$ cat config.mk
export PLATFORM = asap7
export DESIGN_NAME = regfile_dump
export DESIGN_NICKNAME = d
export VERILOG_FILES = /design/src/rtl/cpu_dbg_pkg.sv /design/src/rtl/hex_nibble_ascii.sv /design/src/rtl/regfile_dump.sv
export SDC_FILE = /design/constraint.sdc
export NUM_CORES = 1
export LEC_CHECK = 0
export ABC_AREA = 1
export ABC_CLOCK_PERIOD_IN_PS = 345
export BUFFER_PORTS_ARGS = -buffer_cell BUFx2_ASAP7_75t_R
export CAP_MARGIN = 5
export CELL_PAD_IN_SITES_DETAIL_PLACEMENT = 0
export CELL_PAD_IN_SITES_GLOBAL_PLACEMENT = 1
export CORE_MARGIN = 1.2
export CORE_UTILIZATION = 35
export CORNER = TC
export CTS_BUF_LIST = BUFx4_ASAP7_75t_R BUFx8_ASAP7_75t_R
export DETAILED_ROUTE_END_ITERATION = 8
export HOLD_SLACK_MARGIN = 3.0
export PLACE_DENSITY_LB_ADDON = 0.1
export SLEW_MARGIN = 20
export SYNTH_ARGS = -nofsm -noshare
export SYNTH_HDL_FRONTEND = slang
export SYNTH_SLANG_ARGS = --single-unit
$ cat constraint.sdc
# times in ps, capacitances in fF
create_clock -name clk -period 345 [get_ports clk]
set_input_delay 17.25 -clock clk [delete_from_list [all_inputs] [get_ports clk]]
set_output_delay 17.25 -clock clk [all_outputs]
set_load 2 [all_outputs]
$ cat src/rtl/cpu_dbg_pkg.sv
// Shared types and constants for the CPU debug read-side helpers.
package cpu_dbg_pkg;

    typedef enum logic [2:0] {
        IDLE,
        ADDR,
        LATCH,
        SEND,
        FIN
    } dump_state_e;

    localparam int unsigned REG_ADDR_W = 5;

    localparam logic [7:0] ASCII_0    = 8'h30;
    localparam logic [7:0] ASCII_A_LC = 8'h61;
    localparam logic [7:0] ASCII_LF   = 8'h0A;

    localparam int unsigned BYTES_HEX = 9;
    localparam int unsigned BYTES_RAW = 4;

endpackage

$ cat src/rtl/hex_nibble_ascii.sv
// Converts one nibble to its lowercase ASCII hex character.
module hex_nibble_ascii
    import cpu_dbg_pkg::*;
(
    input  logic [3:0] nibble_i,
    output logic [7:0] ascii_o
);

    // Digits map onto '0'..'9', values 10..15 onto 'a'..'f'.
    always_comb begin
        if (nibble_i < 4'd10) begin
            ascii_o = ASCII_0 + {4'd0, nibble_i};
        end else begin
            ascii_o = ASCII_A_LC + {4'd0, nibble_i} - 8'd10;
        end
    end

endmodule

$ cat src/rtl/regfile_dump.sv
// Walks the register-file debug read port over FIRST_REG..LAST_REG and
// streams each word as hex text or raw bytes over a valid/ready handshake.
module regfile_dump
    import cpu_dbg_pkg::*;
#(
    parameter int unsigned FIRST_REG = 0,
    parameter int unsigned LAST_REG  = 31,
    parameter bit          HEX_ASCII = 1'b1
) (
    input  logic                  clk,
    input  logic                  rst_n,
    input  logic                  start,
    input  logic                  abort,
    output logic [REG_ADDR_W-1:0] dbg_addr,
    input  logic [31:0]           dbg_rdata,
    output logic [7:0]            out_data,
    output logic                  out_valid,
    input  logic                  out_ready,
    output logic                  busy,
    output logic                  done
);

    localparam logic [REG_ADDR_W-1:0] FIRST_ADDR = REG_ADDR_W'(FIRST_REG);
    localparam logic [REG_ADDR_W-1:0] LAST_ADDR  = REG_ADDR_W'(LAST_REG);
    localparam logic [3:0]            LAST_IDX   = HEX_ASCII ? 4'(BYTES_HEX - 1)
                                                             : 4'(BYTES_RAW - 1);

    if (FIRST_REG > LAST_REG || LAST_REG > 31) begin : g_bad_range
        $error("regfile_dump: FIRST_REG/LAST_REG out of range");
    end

    dump_state_e           state_q, state_d;
    logic [REG_ADDR_W-1:0] addr_q,  addr_d;
    logic [31:0]           word_q,  word_d;
    logic [3:0]            idx_q,   idx_d;
    logic [7:0]            data_q,  data_d;
    logic                  valid_q, valid_d;
    logic                  busy_q,  busy_d;
    logic                  done_q,  done_d;

    logic [31:0] sel_word;
    logic [3:0]  sel_idx;
    logic [3:0]  nibble;
    logic [7:0]  nibble_ascii;
    logic [7:0]  next_byte;

    // Byte 0 is taken straight from the read port while latching; later bytes come from the latched word.
    always_comb begin
        sel_word = (state_q == LATCH) ? dbg_rdata : word_q;
        sel_idx  = (state_q == LATCH) ? 4'd0 : idx_q + 4'd1;
    end

    // Nibble select, most significant nibble first.
    always_comb begin
        nibble = '0;
        case (sel_idx[2:0])
            3'd0:    nibble = sel_word[31:28];
            3'd1:    nibble = sel_word[27:24];
            3'd2:    nibble = sel_word[23:20];
            3'd3:    nibble = sel_word[19:16];
            3'd4:    nibble = sel_word[15:12];
            3'd5:    nibble = sel_word[11:8];
            3'd6:    nibble = sel_word[7:4];
            default: nibble = sel_word[3:0];
        endcase
    end

    hex_nibble_ascii u_hex_nibble_ascii (
        .nibble_i (nibble),
        .ascii_o  (nibble_ascii)
    );

    // Output byte mux: hex characters plus line feed, or raw bytes MSB first.
    always_comb begin
        next_byte = '0;
        if (HEX_ASCII) begin
            next_byte = (sel_idx == 4'd8) ? ASCII_LF : nibble_ascii;
        end else begin
            case (sel_idx[1:0])
                2'd0:    next_byte = sel_word[31:24];
                2'd1:    next_byte = sel_word[23:16];
                2'd2:    next_byte = sel_word[15:8];
                default: next_byte = sel_word[7:0];
            endcase
        end
    end

    // Dump sequencer next-state logic; abort overrides every active state.
    always_comb begin
        state_d = state_q;
        addr_d  = addr_q;
        word_d  = word_q;
        idx_d   = idx_q;
        data_d  = data_q;
        valid_d = valid_q;
        busy_d  = busy_q;
        done_d  = 1'b0;

        if (abort && state_q != IDLE) begin
            state_d = IDLE;
            valid_d = 1'b0;
            busy_d  = 1'b0;
            addr_d  = FIRST_ADDR;
        end else begin
            case (state_q)
                IDLE: begin
                    if (start && !abort) begin
                        state_d = ADDR;
                        addr_d  = FIRST_ADDR;
                        busy_d  = 1'b1;
                    end
                end
                ADDR: begin
                    state_d = LATCH;
                end
                LATCH: begin
                    word_d  = dbg_rdata;
                    idx_d   = '0;
                    data_d  = next_byte;
                    valid_d = 1'b1;
                    state_d = SEND;
                end
                SEND: begin
                    if (valid_q && out_ready) begin
                        if (idx_q == LAST_IDX) begin
                            valid_d = 1'b0;
                            if (addr_q == LAST_ADDR) begin
                                state_d = FIN;
                            end else begin
                                addr_d  = addr_q + 5'd1;
                                state_d = ADDR;
                            end
                        end else begin
                            idx_d  = idx_q + 4'd1;
                            data_d = next_byte;
                        end
                    end
                end
                FIN: begin
                    done_d  = 1'b1;
                    busy_d  = 1'b0;
                    state_d = IDLE;
                end
                default: begin
                    state_d = IDLE;
                end
            endcase
        end
    end

    // State and output registers.
    always_ff @(posedge clk or negedge rst_n) begin
        if (!rst_n) begin
            state_q <= IDLE;
            addr_q  <= FIRST_ADDR;
            word_q  <= '0;
            idx_q   <= '0;
            data_q  <= '0;
            valid_q <= 1'b0;
            busy_q  <= 1'b0;
            done_q  <= 1'b0;
        end else begin
            state_q <= state_d;
            addr_q  <= addr_d;
            word_q  <= word_d;
            idx_q   <= idx_d;
            data_q  <= data_d;
            valid_q <= valid_d;
            busy_q  <= busy_d;
            done_q  <= done_d;
        end
    end

    assign dbg_addr  = addr_q;
    assign out_data  = data_q;
    assign out_valid = valid_q;
    assign busy      = busy_q;
    assign done      = done_q;

endmodule

# ---- Word level (Yosys, flattened, before mapping)
# Index checks and enable logic that the tools add are counted.
dict set report classes {
  n_lt_le_gt_ge 1
  eq_ne 19
  reduce_logical 16
  mux 32
  addsub 5
  n_bitwise 1
}
# op count
set ops {}
lappend ops {{$mux W32} 1}
lappend ops {{$mux W8} 4}
lappend ops {{$pmux W4 S7} 1}
lappend ops {{$mux W5} 5}
lappend ops {{$pmux W8 S2} 1}
lappend ops {{$mux W3} 5}
lappend ops {{$eq A3 B2 Y1 const B} 4}
lappend ops {{$eq A3 B3 Y1 const B} 4}
lappend ops {{$mux W4} 3}
lappend ops {{$ne A3 B3 Y1 const B} 4}
lappend ops {{$pmux W3 S4} 1}
lappend ops {{$reduce_bool A3 Y1} 4}
lappend ops {{$pmux W5 S2} 1}
lappend ops {{$add A7 B4 Y8 const A} 1}
lappend ops {{$eq A4 B4 Y1 const B} 2}
lappend ops {{$pmux W4 S2} 1}
lappend ops {{$sub A8 B4 Y8 const B} 1}
lappend ops {{$add A6 B4 Y7 const A} 1}
lappend ops {{$mux W1} 7}
lappend ops {{$eq A3 B1 Y1 const B} 2}
lappend ops {{$logic_not A3 Y1} 2}
lappend ops {{$reduce_and A3 Y1} 2}
lappend ops {{$add A5 B1 Y5 const B} 1}
lappend ops {{$eq A5 B5 Y1 const B} 1}
lappend ops {{other kinds (11)} 15}
dict set report totals {
  elab_cells 82
  regBits 55
  inputBits 37
  out_inout_bits 16
}

# ---- Depth between registers and ports, before layout
# Gate-level depths: netlist of run 1.
dict set report logic_depth {
  ltp_word 11
  depth_mapped 13
  mapped_depth_nobuf 12
}

# ---- By module
# From an unflattened synthesis of run 1, not the netlist that was laid out.
dict set report hier_totals {
  cells_unflattened 415
  area_unflattened_um2 54.427
}
# mod seq_area_each_um2 area_per_inst_um2 instances cells_per_inst
set modules_own_cells {}
lappend modules_own_cells {regfile_dump 20.849 53.115 1 399}
lappend modules_own_cells {hex_nibble_ascii 0.000 1.312 1 16}

# ---- Least setup slack after synthesis of run 1
# OpenSTA, ideal clock, no wires.
dict set report synth_timing {
  path_type {register to register}
  startpoint {register state_q[1]}
  endpoint {register data_q[0], in the netlist out_data[0]}
  setup_time_ps 23.3
  required_time_ps 321.7
  t_arrival_ps 315.3
  n_path_buf 1
  path_stages_with_launch 11
  period_less_slack_ps 338.6
  path_slack_ps 6.4
  cell_sequence {DFFASRHQNx1 INVx2 NAND3x2 BUFx6f NAND3x1 NOR2x1 NOR3x1 NAND2x1 OAI21x1 XOR2x2 OAI21x1}
}
dict set report synth_via {
  elab_chain_len 11
  word_cells_on_any_way 29
  cone_classes {add/sub (3); order compare (1); eq/ne (11); mux (8); bitwise (1); reduce/logical (5)}
}
# item line
set synth_rtl {}
lappend synth_rtl {{from (decl)} regfile_dump.sv:32} ;# dump_state_e state_q, state_d;
lappend synth_rtl {{from (signal assigned)} regfile_dump.sv:163} ;# state_q <= state_d;
lappend synth_rtl {{$eq A3 B2 Y1} {regfile_dump.sv:49, regfile_dump.sv:50, regfile_dump.sv:105}}
lappend synth_rtl {{$mux W4} regfile_dump.sv:50} ;# sel_idx = (state_q == LATCH) ? 4'd0 : idx_q + 4'd1;
lappend synth_rtl {{$eq A3 B3 Y1 (tied with other cells)} regfile_dump.sv:56} ;# case (sel_idx[2:0])
lappend synth_rtl {{$pmux W4 S7} regfile_dump.sv:56}
lappend synth_rtl {{$add A7 B4 Y8} hex_nibble_ascii.sv:14} ;# ascii_o = ASCII_A_LC + {4'd0, nibble_i} - 8'd10;
lappend synth_rtl {{$sub A8 B4 Y8} hex_nibble_ascii.sv:14}
lappend synth_rtl {{$mux W8} hex_nibble_ascii.sv:11} ;# if (nibble_i < 4'd10) begin
lappend synth_rtl {{$mux W8} regfile_dump.sv:77} ;# next_byte = (sel_idx == 4'd8) ? ASCII_LF : nibble_ascii;
lappend synth_rtl {{$mux W8} regfile_dump.sv:125} ;# if (idx_q == LAST_IDX) begin
lappend synth_rtl {{$mux W8} regfile_dump.sv:124} ;# if (valid_q && out_ready) begin
lappend synth_rtl {{$pmux W8 S2} regfile_dump.sv:105} ;# case (state_q)
lappend synth_rtl {{to (signal assigned)} regfile_dump.sv:167} ;# data_q <= data_d;
lappend synth_rtl {{to (decl)} regfile_dump.sv:36} ;# logic [7:0] data_q, data_d;
# Several ways; a longest one is shown, not always the timed one. The select of a mux whose other input is x is not followed.
# A chain may end at the register's enable or synchronous reset.

# ---- Worst setup path in the final report of run 1
dict set report layout_timing {
  startpoint {register state_q[2]}
  endpoint {register data_q[2], in the netlist out_data[2]}
}
# Same word-level chain as after synthesis.

==> results of run 1 <==
repair_timing:
item,CTS,global route
endpoints found under the hold margin,34,54
pin swaps,1,10
hold buffers,56,3
setup buffers,6,16
resized for setup,3,11
endpoints found under the setup margin,6,7
Yosys cell counts:
master       number
NOR2x2            2
AND2x2            4
INVx2             3
NOR2x1           31
OAI22x1           3
OR3x1            11
BUFx6f            3
OA21x2           21
OAI21x1          32
NOR3x1            5
DFFASRHQNx1      54
TIELOx1           1
XOR2x2            1
AND2x4            1
AOI21x1          23
OR4x1             1
BUFx3             4
NAND3x2           1
AOI22x1           2
TIEHIx1           1
BUFx2            10
INVx1            68
AND3x1            9
BUFx4f            1
AOI211x1          1
NAND3x1           9
NOR3x2            1
AO21x1           31
OA211x2           1
AO32x1            1
NAND2x1          56
INVx3             1
AO22x1            1
metal layers:
metal	vias to the layer above	global-route usage	wire length [µm]	part of all wire
M7	-	0	0	0
M6	0	0	0	0
M5	0	0.0194	37	0.033
M4	32	0.0218	64	0.057
M3	133	0.136	552	0.49
M2	2167	0.150	477	0.42
M1	1582	-	-	-
tightest hold or removal path, cell delays in order:
cell,delay [ps]
BUFx2,13
BUFx2,16
BUFx2,26
BUFx12f,24
worst paths after layout:
kind,start,end,slack [ps]
max reg2reg,state_q[2],out_data[2],0.02
min reg2reg,word_q[20],word_q[20],55
max in group asynchronous,rst_n,word_q[28],307
min,rst_n,dbg_addr[4],4
min in group clk,abort,done,6
max,state_q[2],out_data[2],0.02
cell families after synthesis:
kind of cell	share of synthesized area
simple gates	0.255
xor+xnor	0.00313
flops	0.400
other cells	0.00171
buf+inv	0.0948
compound gates	0.245
flip-flops by register name (all words and copies together) (netlist names):
register and flops:
word_q 32, out_data 7, dbg_addr 5, idx_q 4
state_q 3, busy 1, done 1, out_valid 1
final cells by class:
type	instances	area [µm²]
multi-input cells	248	26.2
tie cells	55	2.41
inverters	72	3.24
repair buffers	151	12.4
clock inverters	1	0.0583
flip-flops and latches	54	20.5
clock buffers	7	0.787
well taps	88	2.57
fillers	823	75.0
report_power, final:
group          leakage (µW)  internal [µW]  switching (µW)
Sequential          0.00921            285            43.1
Combinational        0.0392            340             448
Clock               0.00101           42.0            58.8
metrics by stage:
step           total power [µW]  cells  area [µm²]  worst slack, ps  setup TNS [ps]
6_report                   1220    676        68.1           0.0214               0
5_1_grt                    1270    676        68.1            -9.57           -23.0
4_1_cts                    1160    655        65.4             2.86               0
3_5_place_dp               1030    585        59.8            -13.5           -40.2
3_3_place_gp               1030    585        59.8            -10.8           -26.1
2_1_floorplan               926    447        53.5             6.38               0
==> flow_summary.ini, run 1 <==
[status]
outcome = completed

[finish]
layout_commonest_cell = BUFx2
fin_util = 0.476
antennaDiodeCount = 0
final_cell_mix = BUFx2, INVx1, DFFASRHQNx1, TIEHIx1, NAND2x1
area_growth_pct = 33.0
fin_nets = 624
layout-drive-gt1-share = 0.349

[route]
avgViaCountPerCell = 5.79
drcViolationCount = 0
drtPass1Iterations = 3
avgRoutedWirePerCell_um = 1.67
vias = 3914
wirelength_um = 1130
drt_iter0_drc = 47
ant_nets = 0

[floorplan]
num_rows = 44
die_h_um = 14.5
pin_count = 53
core-area_um2 = 143
initial_utilization = 0.358
fp.dieW_um = 14.5
die-area_um2 = 210

[setup_path]
cp_num_buf_inv = 3
slowest_stage = DFFASRHQNx1
reg2reg_depth = 11
required_ps = 389
worst_setup_path_start_kind = flip-flop
worst-path-stages = 11
crit_family = simple AND/OR/NAND/NOR gates
cp_cell_sequence = INVx2 -> NOR2x2 -> BUFx3 -> BUFx3 -> NAND2x1 -> AO21x1 -> AOI21x1 -> AND2x4 -> NAND2x1 -> AO21x1 -> NAND2x1
slowest_delay_ps = 82
path_common_cell = NAND2x1
cp-end-kind = flip-flop
critPathArrivalTime_ps = 389
cp_max_fo = 6
path_class = flip-flop to flip-flop

[synth]
syn_inst = 394
synth_area_per_cell_um2 = 0.130
synth_top_area_frac = 0.400
yosysSeqAreaShare = 0.400
synthTopCellsByArea = DFFASRHQNx1, NAND2x1, OAI21x1
ys_seq_elements = 54
synth_cell_type_count = 33
synth.yosys.warnings = 1
synthesis.area_um2 = 51.2
synth_area_leader_cell = DFFASRHQNx1

[sta]
rsz0062_at_grt = yes
worst_pin_slew_ps = 107
hold_viol = 0
setup_violations = 0
relSlewSlack = 0.666
max_freq_mhz = 2900
fin_worst_skew_ps = 4.15
fin_crit_sh = 1.00
fin_crit_ps = 345
hold_ws_ps = 4.15
maxSlewViolCount = 0

[grt]
grt_max_degree = 55
grt_pass1_wl_um = 1800
grt_pass1_vias = 3721
grt.overflow.total = 0
track_usage = 0.0672

[clocking]
cts_made_buffers = 5
clockBufferDepth = 2
cts_tree = done
insertion_delay_ps = 61
clock-sinks = 54
clk_pin_slew_ps = 28
htree_levels = 2
cts.root.buffer_cell = BUFx4

[power]
vdd_ir_drop_max_mv = 3.88
power_leakage_uw = 0.0494
power_density_mw_per_mm2 = 17900

[hold_path]
hp-class = primary input to async pin

[placed_design]
numPortBuffers = 51
gp_congestion = 0.576
hpwlAfterDp_um = 845

[run]
maxCapViolations = 0
No activity file was read; power rests on OpenSTA's default activity.
==> run 2: changes to the inputs <==
==> constraint.sdc (replaced) <==
# times in ps, capacitances in fF
create_clock -name clk -period 345 [get_ports clk]
set_input_delay 51.75 -clock clk [delete_from_list [all_inputs] [get_ports clk]]
set_output_delay 51.75 -clock clk [all_outputs]
set_load 2 [all_outputs]
==> run 2 against run 1 <==
  * Highest routed layer unchanged
  * Largest cell class unchanged
  * Sequential power barely moved
  * Count of clock-buffer cells in the layout is 2 lower
  * Global-route usage down 0.13 points
  * Via count down 6.6%
  * Register-to-register slack improved by 11 ps
  * Critical path depth unchanged
  * Cell area fell by 6.6%
  * Critical endpoint is now out_data[0]
  * Final cell count decreased by 8.7%
  * Maximum frequency rose by 3.4%
==> flow_summary.ini, run 2 (same netlist as run 1, synthesis figures left out) <==
[finish]
layout-drive-gt1-share = 0.274
ff_latch_area_um2 = 20.5
area_growth_pct = 24.2
regMostFlops = word_q
layout_commonest_cell = INVx1
antennaDiodeCount = 0
largest_reg_flops = 32
fin_util = 0.445
multiInputGateArea_um2 = 26.2
fill_cells = 826
final_cell_mix = INVx1, DFFASRHQNx1, TIEHIx1
fin_nets = 566
final-instance-count-excl-fill = 617

[setup_path]
path_class = flip-flop to flip-flop
slowest_delay_ps = 85
cp-end-kind = flip-flop
worst-path-stages = 11
required_ps = 391
cp_max_fo = 6
reg2reg_depth = 11
timing.rr.end = out_data[0]
crit_family = flip-flops
cp_cell_sequence = INVx2 -> BUFx3 -> NOR2x2 -> AO21x1 -> AO21x1 -> NAND2x1 -> NOR2x1 -> NAND2x1 -> BUFx3 -> XOR2x2 -> OAI21x1
critPathArrivalTime_ps = 380
cp_num_buf_inv = 3
startpoint = state_q[2]
endpoint = out_data[0]
r2r_setup_slack_ps = 11
slowest_stage = DFFASRHQNx1
r2r_start = state_q[2]
worst_setup_path_start_kind = flip-flop

[floorplan]
fp.dieW_um = 14.5
initial_utilization = 0.358
core-area_um2 = 143
die_h_um = 14.5
pin_count = 53
die-area_um2 = 210
num_rows = 44

[route]
drtPass1Iterations = 2
avgRoutedWirePerCell_um = 1.80
vias = 3657
wirelength_um = 1110
dr_wl_m3_um = 532
drt-m2-wl_um = 481
avgViaCountPerCell = 5.93
routed-wl-m4_um = 58
ant_nets = 0
drt_iter0_drc = 99
drcViolationCount = 0

[sta]
max_freq_mhz = 3000
fin_crit_sh = 0.967
hold_ws_ps = 10.1
rsz0062_at_grt = yes
worst_pin_slew_ps = 105
setup_violations = 0
hold_viol = 0
maxSlewViolCount = 0
relSlewSlack = 0.672
fin_ws_ps = 11.3
fin_worst_skew_ps = 4.23
fin_crit_ps = 334

[clocking]
insertion_delay_ps = 61
clock-sinks = 54
cts.root.buffer_cell = BUFx4
htree_levels = 2
cts_made_buffers = 5
clk_pin_slew_ps = 28
clockBufferDepth = 2
cts_tree = done

[power]
power_density_mw_per_mm2 = 18700
vdd_ir_drop_max_mv = 4.29
power_leakage_uw = 0.0452

[placed_design]
numPortBuffers = 51
dp_cells = 585
gp_congestion = 0.567
dp_slack_ps = -10.3
hpwlAfterDp_um = 839

[grt]
grt_pass1_wl_um = 1750
grt.overflow.total = 0
track_usage = 0.0659
grt_pass1_vias = 3394
grt_max_degree = 55

[run]
maxCapViolations = 0

[hold_path]
hp-class = primary input to flip-flop

[status]
outcome = completed
## run 2: changes by cell type in the layout (fill, tap and decap cells not counted), moves of 2 or more
cell    delta
BUFx2     -58
INVx2      +2
NOR2x1     +2
BUFx3      -2
## run 2: through the flow
step / setup TNS [ps] / power (µW) / instance area [µm²]
2_1_floorplan: 0 / 926 / 53.5
3_3_place_gp: -20.9 / 1030 / 59.8
3_5_place_dp: -31.3 / 1030 / 59.8
4_1_cts: 0 / 1130 / 61.4
5_1_grt: -8.12 / 1250 / 63.6
6_report: 0 / 1190 / 63.6
## run 2: metal layers
metal	track usage	share of wire	vias up
M1	-	-	1466
M2	0.154	0.43	2042
M3	0.129	0.48	116
M4	0.0207	0.052	33
M5	0.0184	0.032	0
M6	0	0	0
M7	0	0	-
## run 2: worst min-delay path by stage
stage,slack (ps),endpoint,start,cells past startpoint
floorplan,31,busy,rst_n,0
CTS,8,word_q[19],dbg_rdata[19],3
global placement,56,word_q[28],word_q[28],1
global route,6,word_q[24],dbg_rdata[24],3
detailed placement,57,word_q[31],word_q[31],1
finish,10,word_q[24],dbg_rdata[24],3
## run 2: power breakdown
part           total (µW)  internal, µW  switching, µW
logic                 778           331            447
registers             327           285           41.9
clock network        86.0          28.1           57.9
total                1190           644            547
## run 2: worst min-delay path, stage by stage
cell,delay (ps)
BUFx2,17
INVx1,9
AOI21x1,9
## run 2: area by class of cell
| cell class | count | area share |
|---|---|---|
| clock buffers | 5 | 0.00802 |
| clock inverters | 2 | 0.00183 |
| inverters | 72 | 0.0511 |
| multi-input cells | 249 | 0.412 |
| flip-flops and latches | 54 | 0.322 |
| well taps | 88 | 0.0403 |
| tie cells | 55 | 0.0378 |
| repair buffers | 92 | 0.127 |
## run 2: timing repair
action,CTS,global route
pin swaps,3,17
setup buffers,7,14
resized for setup,4,8
gates cloned,1,0
hold endpoints to repair,0,13
hold buffers,0,1
setup endpoints to repair,5,7
==> run 3: changes to the inputs <==
Settings changed: ABC_AREA 1 to default.
==> run 3 against run 2 <==
  * Synthesized area shrank 10%
  * Global-route usage shrank 0.31 points
  * Synthesized cell count shrank 15%
  * Largest cell class unchanged
  * Final cell count shrank 14%
  * Combinational power shrank 44%
  * First-iteration DRC count shrank 7.1%
==> flow_summary.ini, run 3 <==
[status]
outcome = completed

[setup_path]
reg2reg_depth = 7
r2r_start = state_q[0]
r2r_setup_slack_ps = 11
worst_setup_path_start_kind = flip-flop
critPathArrivalTime_ps = 380
timing.rr.end = out_data[1]
path_class = flip-flop to flip-flop
required_ps = 391
cp-end-kind = flip-flop
cp_max_fo = 9

[power]
p_comb_frac = 0.501
power_leakage_uw = 0.0382
vdd_ir_drop_max_mv = 3.09
swShare = 0.386
power_density_mw_per_mm2 = 15600
p_seq_frac = 0.385
clkPwrFrac = 0.114
switching_power_uw = 335
internal_power_uw = 534

[sta]
fin_crit_sh = 0.969
fin_ws_ps = 10.6
setup_violations = 0
rsz0062_at_grt = no
maxSlewViolCount = 0
hold_ws_ps = 6.77
fin_worst_skew_ps = 4.21
max_freq_mhz = 2990
setup_tns_ps = 0
hold_viol = 0
fin_crit_ps = 334
worst_pin_slew_ps = 155
relSlewSlack = 0.517

[synth]
synthTopCellsByArea = DFFASRHQNx1, AO21x1, NOR2x1
synth.yosys.warnings = 1
synth_common_cells = AO21x1, DFFASRHQNx1, INVx1, NOR2x1, OR3x1
synth_ff_type = DFFASRHQNx1
syn_inst = 335
synth_area_per_cell_um2 = 0.137
ys_async_sr_fraction = 1.00
synth_cell_type_count = 36
synthesis.area_um2 = 45.9
synth_area_leader_cell = DFFASRHQNx1
ys_seq_elements = 54
synth_top_area_frac = 0.446
yosysSeqAreaShare = 0.446

[finish]
fill_cells = 693
fin_nets = 482
final_cell_mix = AO21x1, DFFASRHQNx1, TIEHIx1
layout-drive-gt1-share = 0.247
fin_util = 0.443
antennaDiodeCount = 0
area_growth_pct = 21.6
largest_reg_flops = 32
regMostFlops = word_q

[clocking]
clk_pin_slew_ps = 29
cts.root.buffer_cell = BUFx4
cts_tree = done
clock-sinks = 54
clockBufferDepth = 2
insertion_delay_ps = 61
htree_levels = 2
cts_made_buffers = 5

[grt]
grt_pass1_wl_um = 1540
grt_pass1_vias = 3085
grt_max_degree = 65
track_usage = 0.0628
grt.overflow.total = 0

[route]
vias = 3354
ant_nets = 0
drcViolationCount = 0
wirelength_um = 997
drt_iter0_drc = 92
drt-m2-wl_um = 411
dr_wl_m3_um = 476
drtPass1Iterations = 4
avgRoutedWirePerCell_um = 1.89
routed-wl-m4_um = 68
avgViaCountPerCell = 6.35

[placed_design]
hpwlAfterDp_um = 750
numPortBuffers = 51
dp_slack_ps = 11.3
gp_congestion = 0.558

[floorplan]
num_rows = 41
initial_utilization = 0.364
die-area_um2 = 192
die_h_um = 13.9
fp.dieW_um = 13.9
pin_count = 53
core-area_um2 = 126

[run]
maxCapViolations = 0

[hold_path]
hp-class = primary input to async pin
[run 3: cell types whose count changed after synthesis, moves of 10 or more]
cell	delta
INVx1	-29
OR3x1	+10
AO21x1	+23
AOI21x1	-21
AND4x1	+11
OAI21x1	-24
OA21x2	-16
NAND2x1	-44
[run 3: area by class of cell]
cell class                 instances  area (µm²)  area share
inverter                          41        1.87      0.0334
multi-input combinational        216        21.7       0.389
clock inverter                     1      0.0583     0.00104
tie                               55        2.41      0.0431
timing repair buffer              72        6.17       0.110
tap                               82        2.39      0.0428
clock buffer                       7       0.787      0.0141
sequential                        54        20.5       0.366
[run 3: timing repair]
item / CTS / global route
setup buffers: 0 / 0
hold buffers: 0 / 2
resized for setup: 0 / 1
endpoints found under the setup margin: 0 / 1
endpoints found under the hold margin: 0 / 14
[run 3: per-layer routing]
metal  vias to the layer above  track usage  share of wire
M7                           -            0              0
M5                           0       0.0220          0.040
M6                           0            0              0
M3                         142        0.121           0.48
M2                        1857        0.145           0.41
M1                        1321            -              -
M4                          34       0.0210          0.068
[run 3: worst max path at each step]
stage / start / end / slack, ps
5_1_grt: state_q[0] / out_data[1] / 2
6_report: state_q[0] / out_data[1] / 11
3_3_place_gp: idx_q[2] / out_data[1] / 16
3_5_place_dp: idx_q[2] / out_data[1] / 11
2_1_floorplan: state_q[0] / out_data[1] / 14
4_1_cts: idx_q[2] / out_data[1] / 7
[run 3: cell families after synthesis]
kind of cell,after synthesis,share of synthesized area
xor gates and xnor gates,1,0.00349
DFF,54,0.446
other,2,0.00190
buffers and inverters,63,0.0800
AOI/OAI and AO/OA,95,0.228
and+or+nand+nor,120,0.242
[run 3: critical path, cell delays in order, from the launching register on]
cell	delay (ps)
DFFASRHQNx1	88
INVx4	12
OR3x1	51
AO21x1	31
OR5x1	61
NOR2x1	21
AND3x1	28
OA31x2	27
[run 3: through the flow]
stage,power (µW),instances,instance area (µm²)
floorplan,691,388,48.3
global placement,774,516,54.3
detailed placement,776,516,54.3
CTS,875,524,55.1
global route,908,528,55.9
finish,869,528,55.9
[run 3: power by group through the flow]
stage | Combinational [µW] | Sequential, µW | Clock, µW
floorplan | 359 | 332 | 0
global placement | 432 | 343 | 0
detailed placement | 433 | 342 | 0
CTS | 435 | 337 | 103
global route | 459 | 341 | 108
finish | 435 | 335 | 99.0
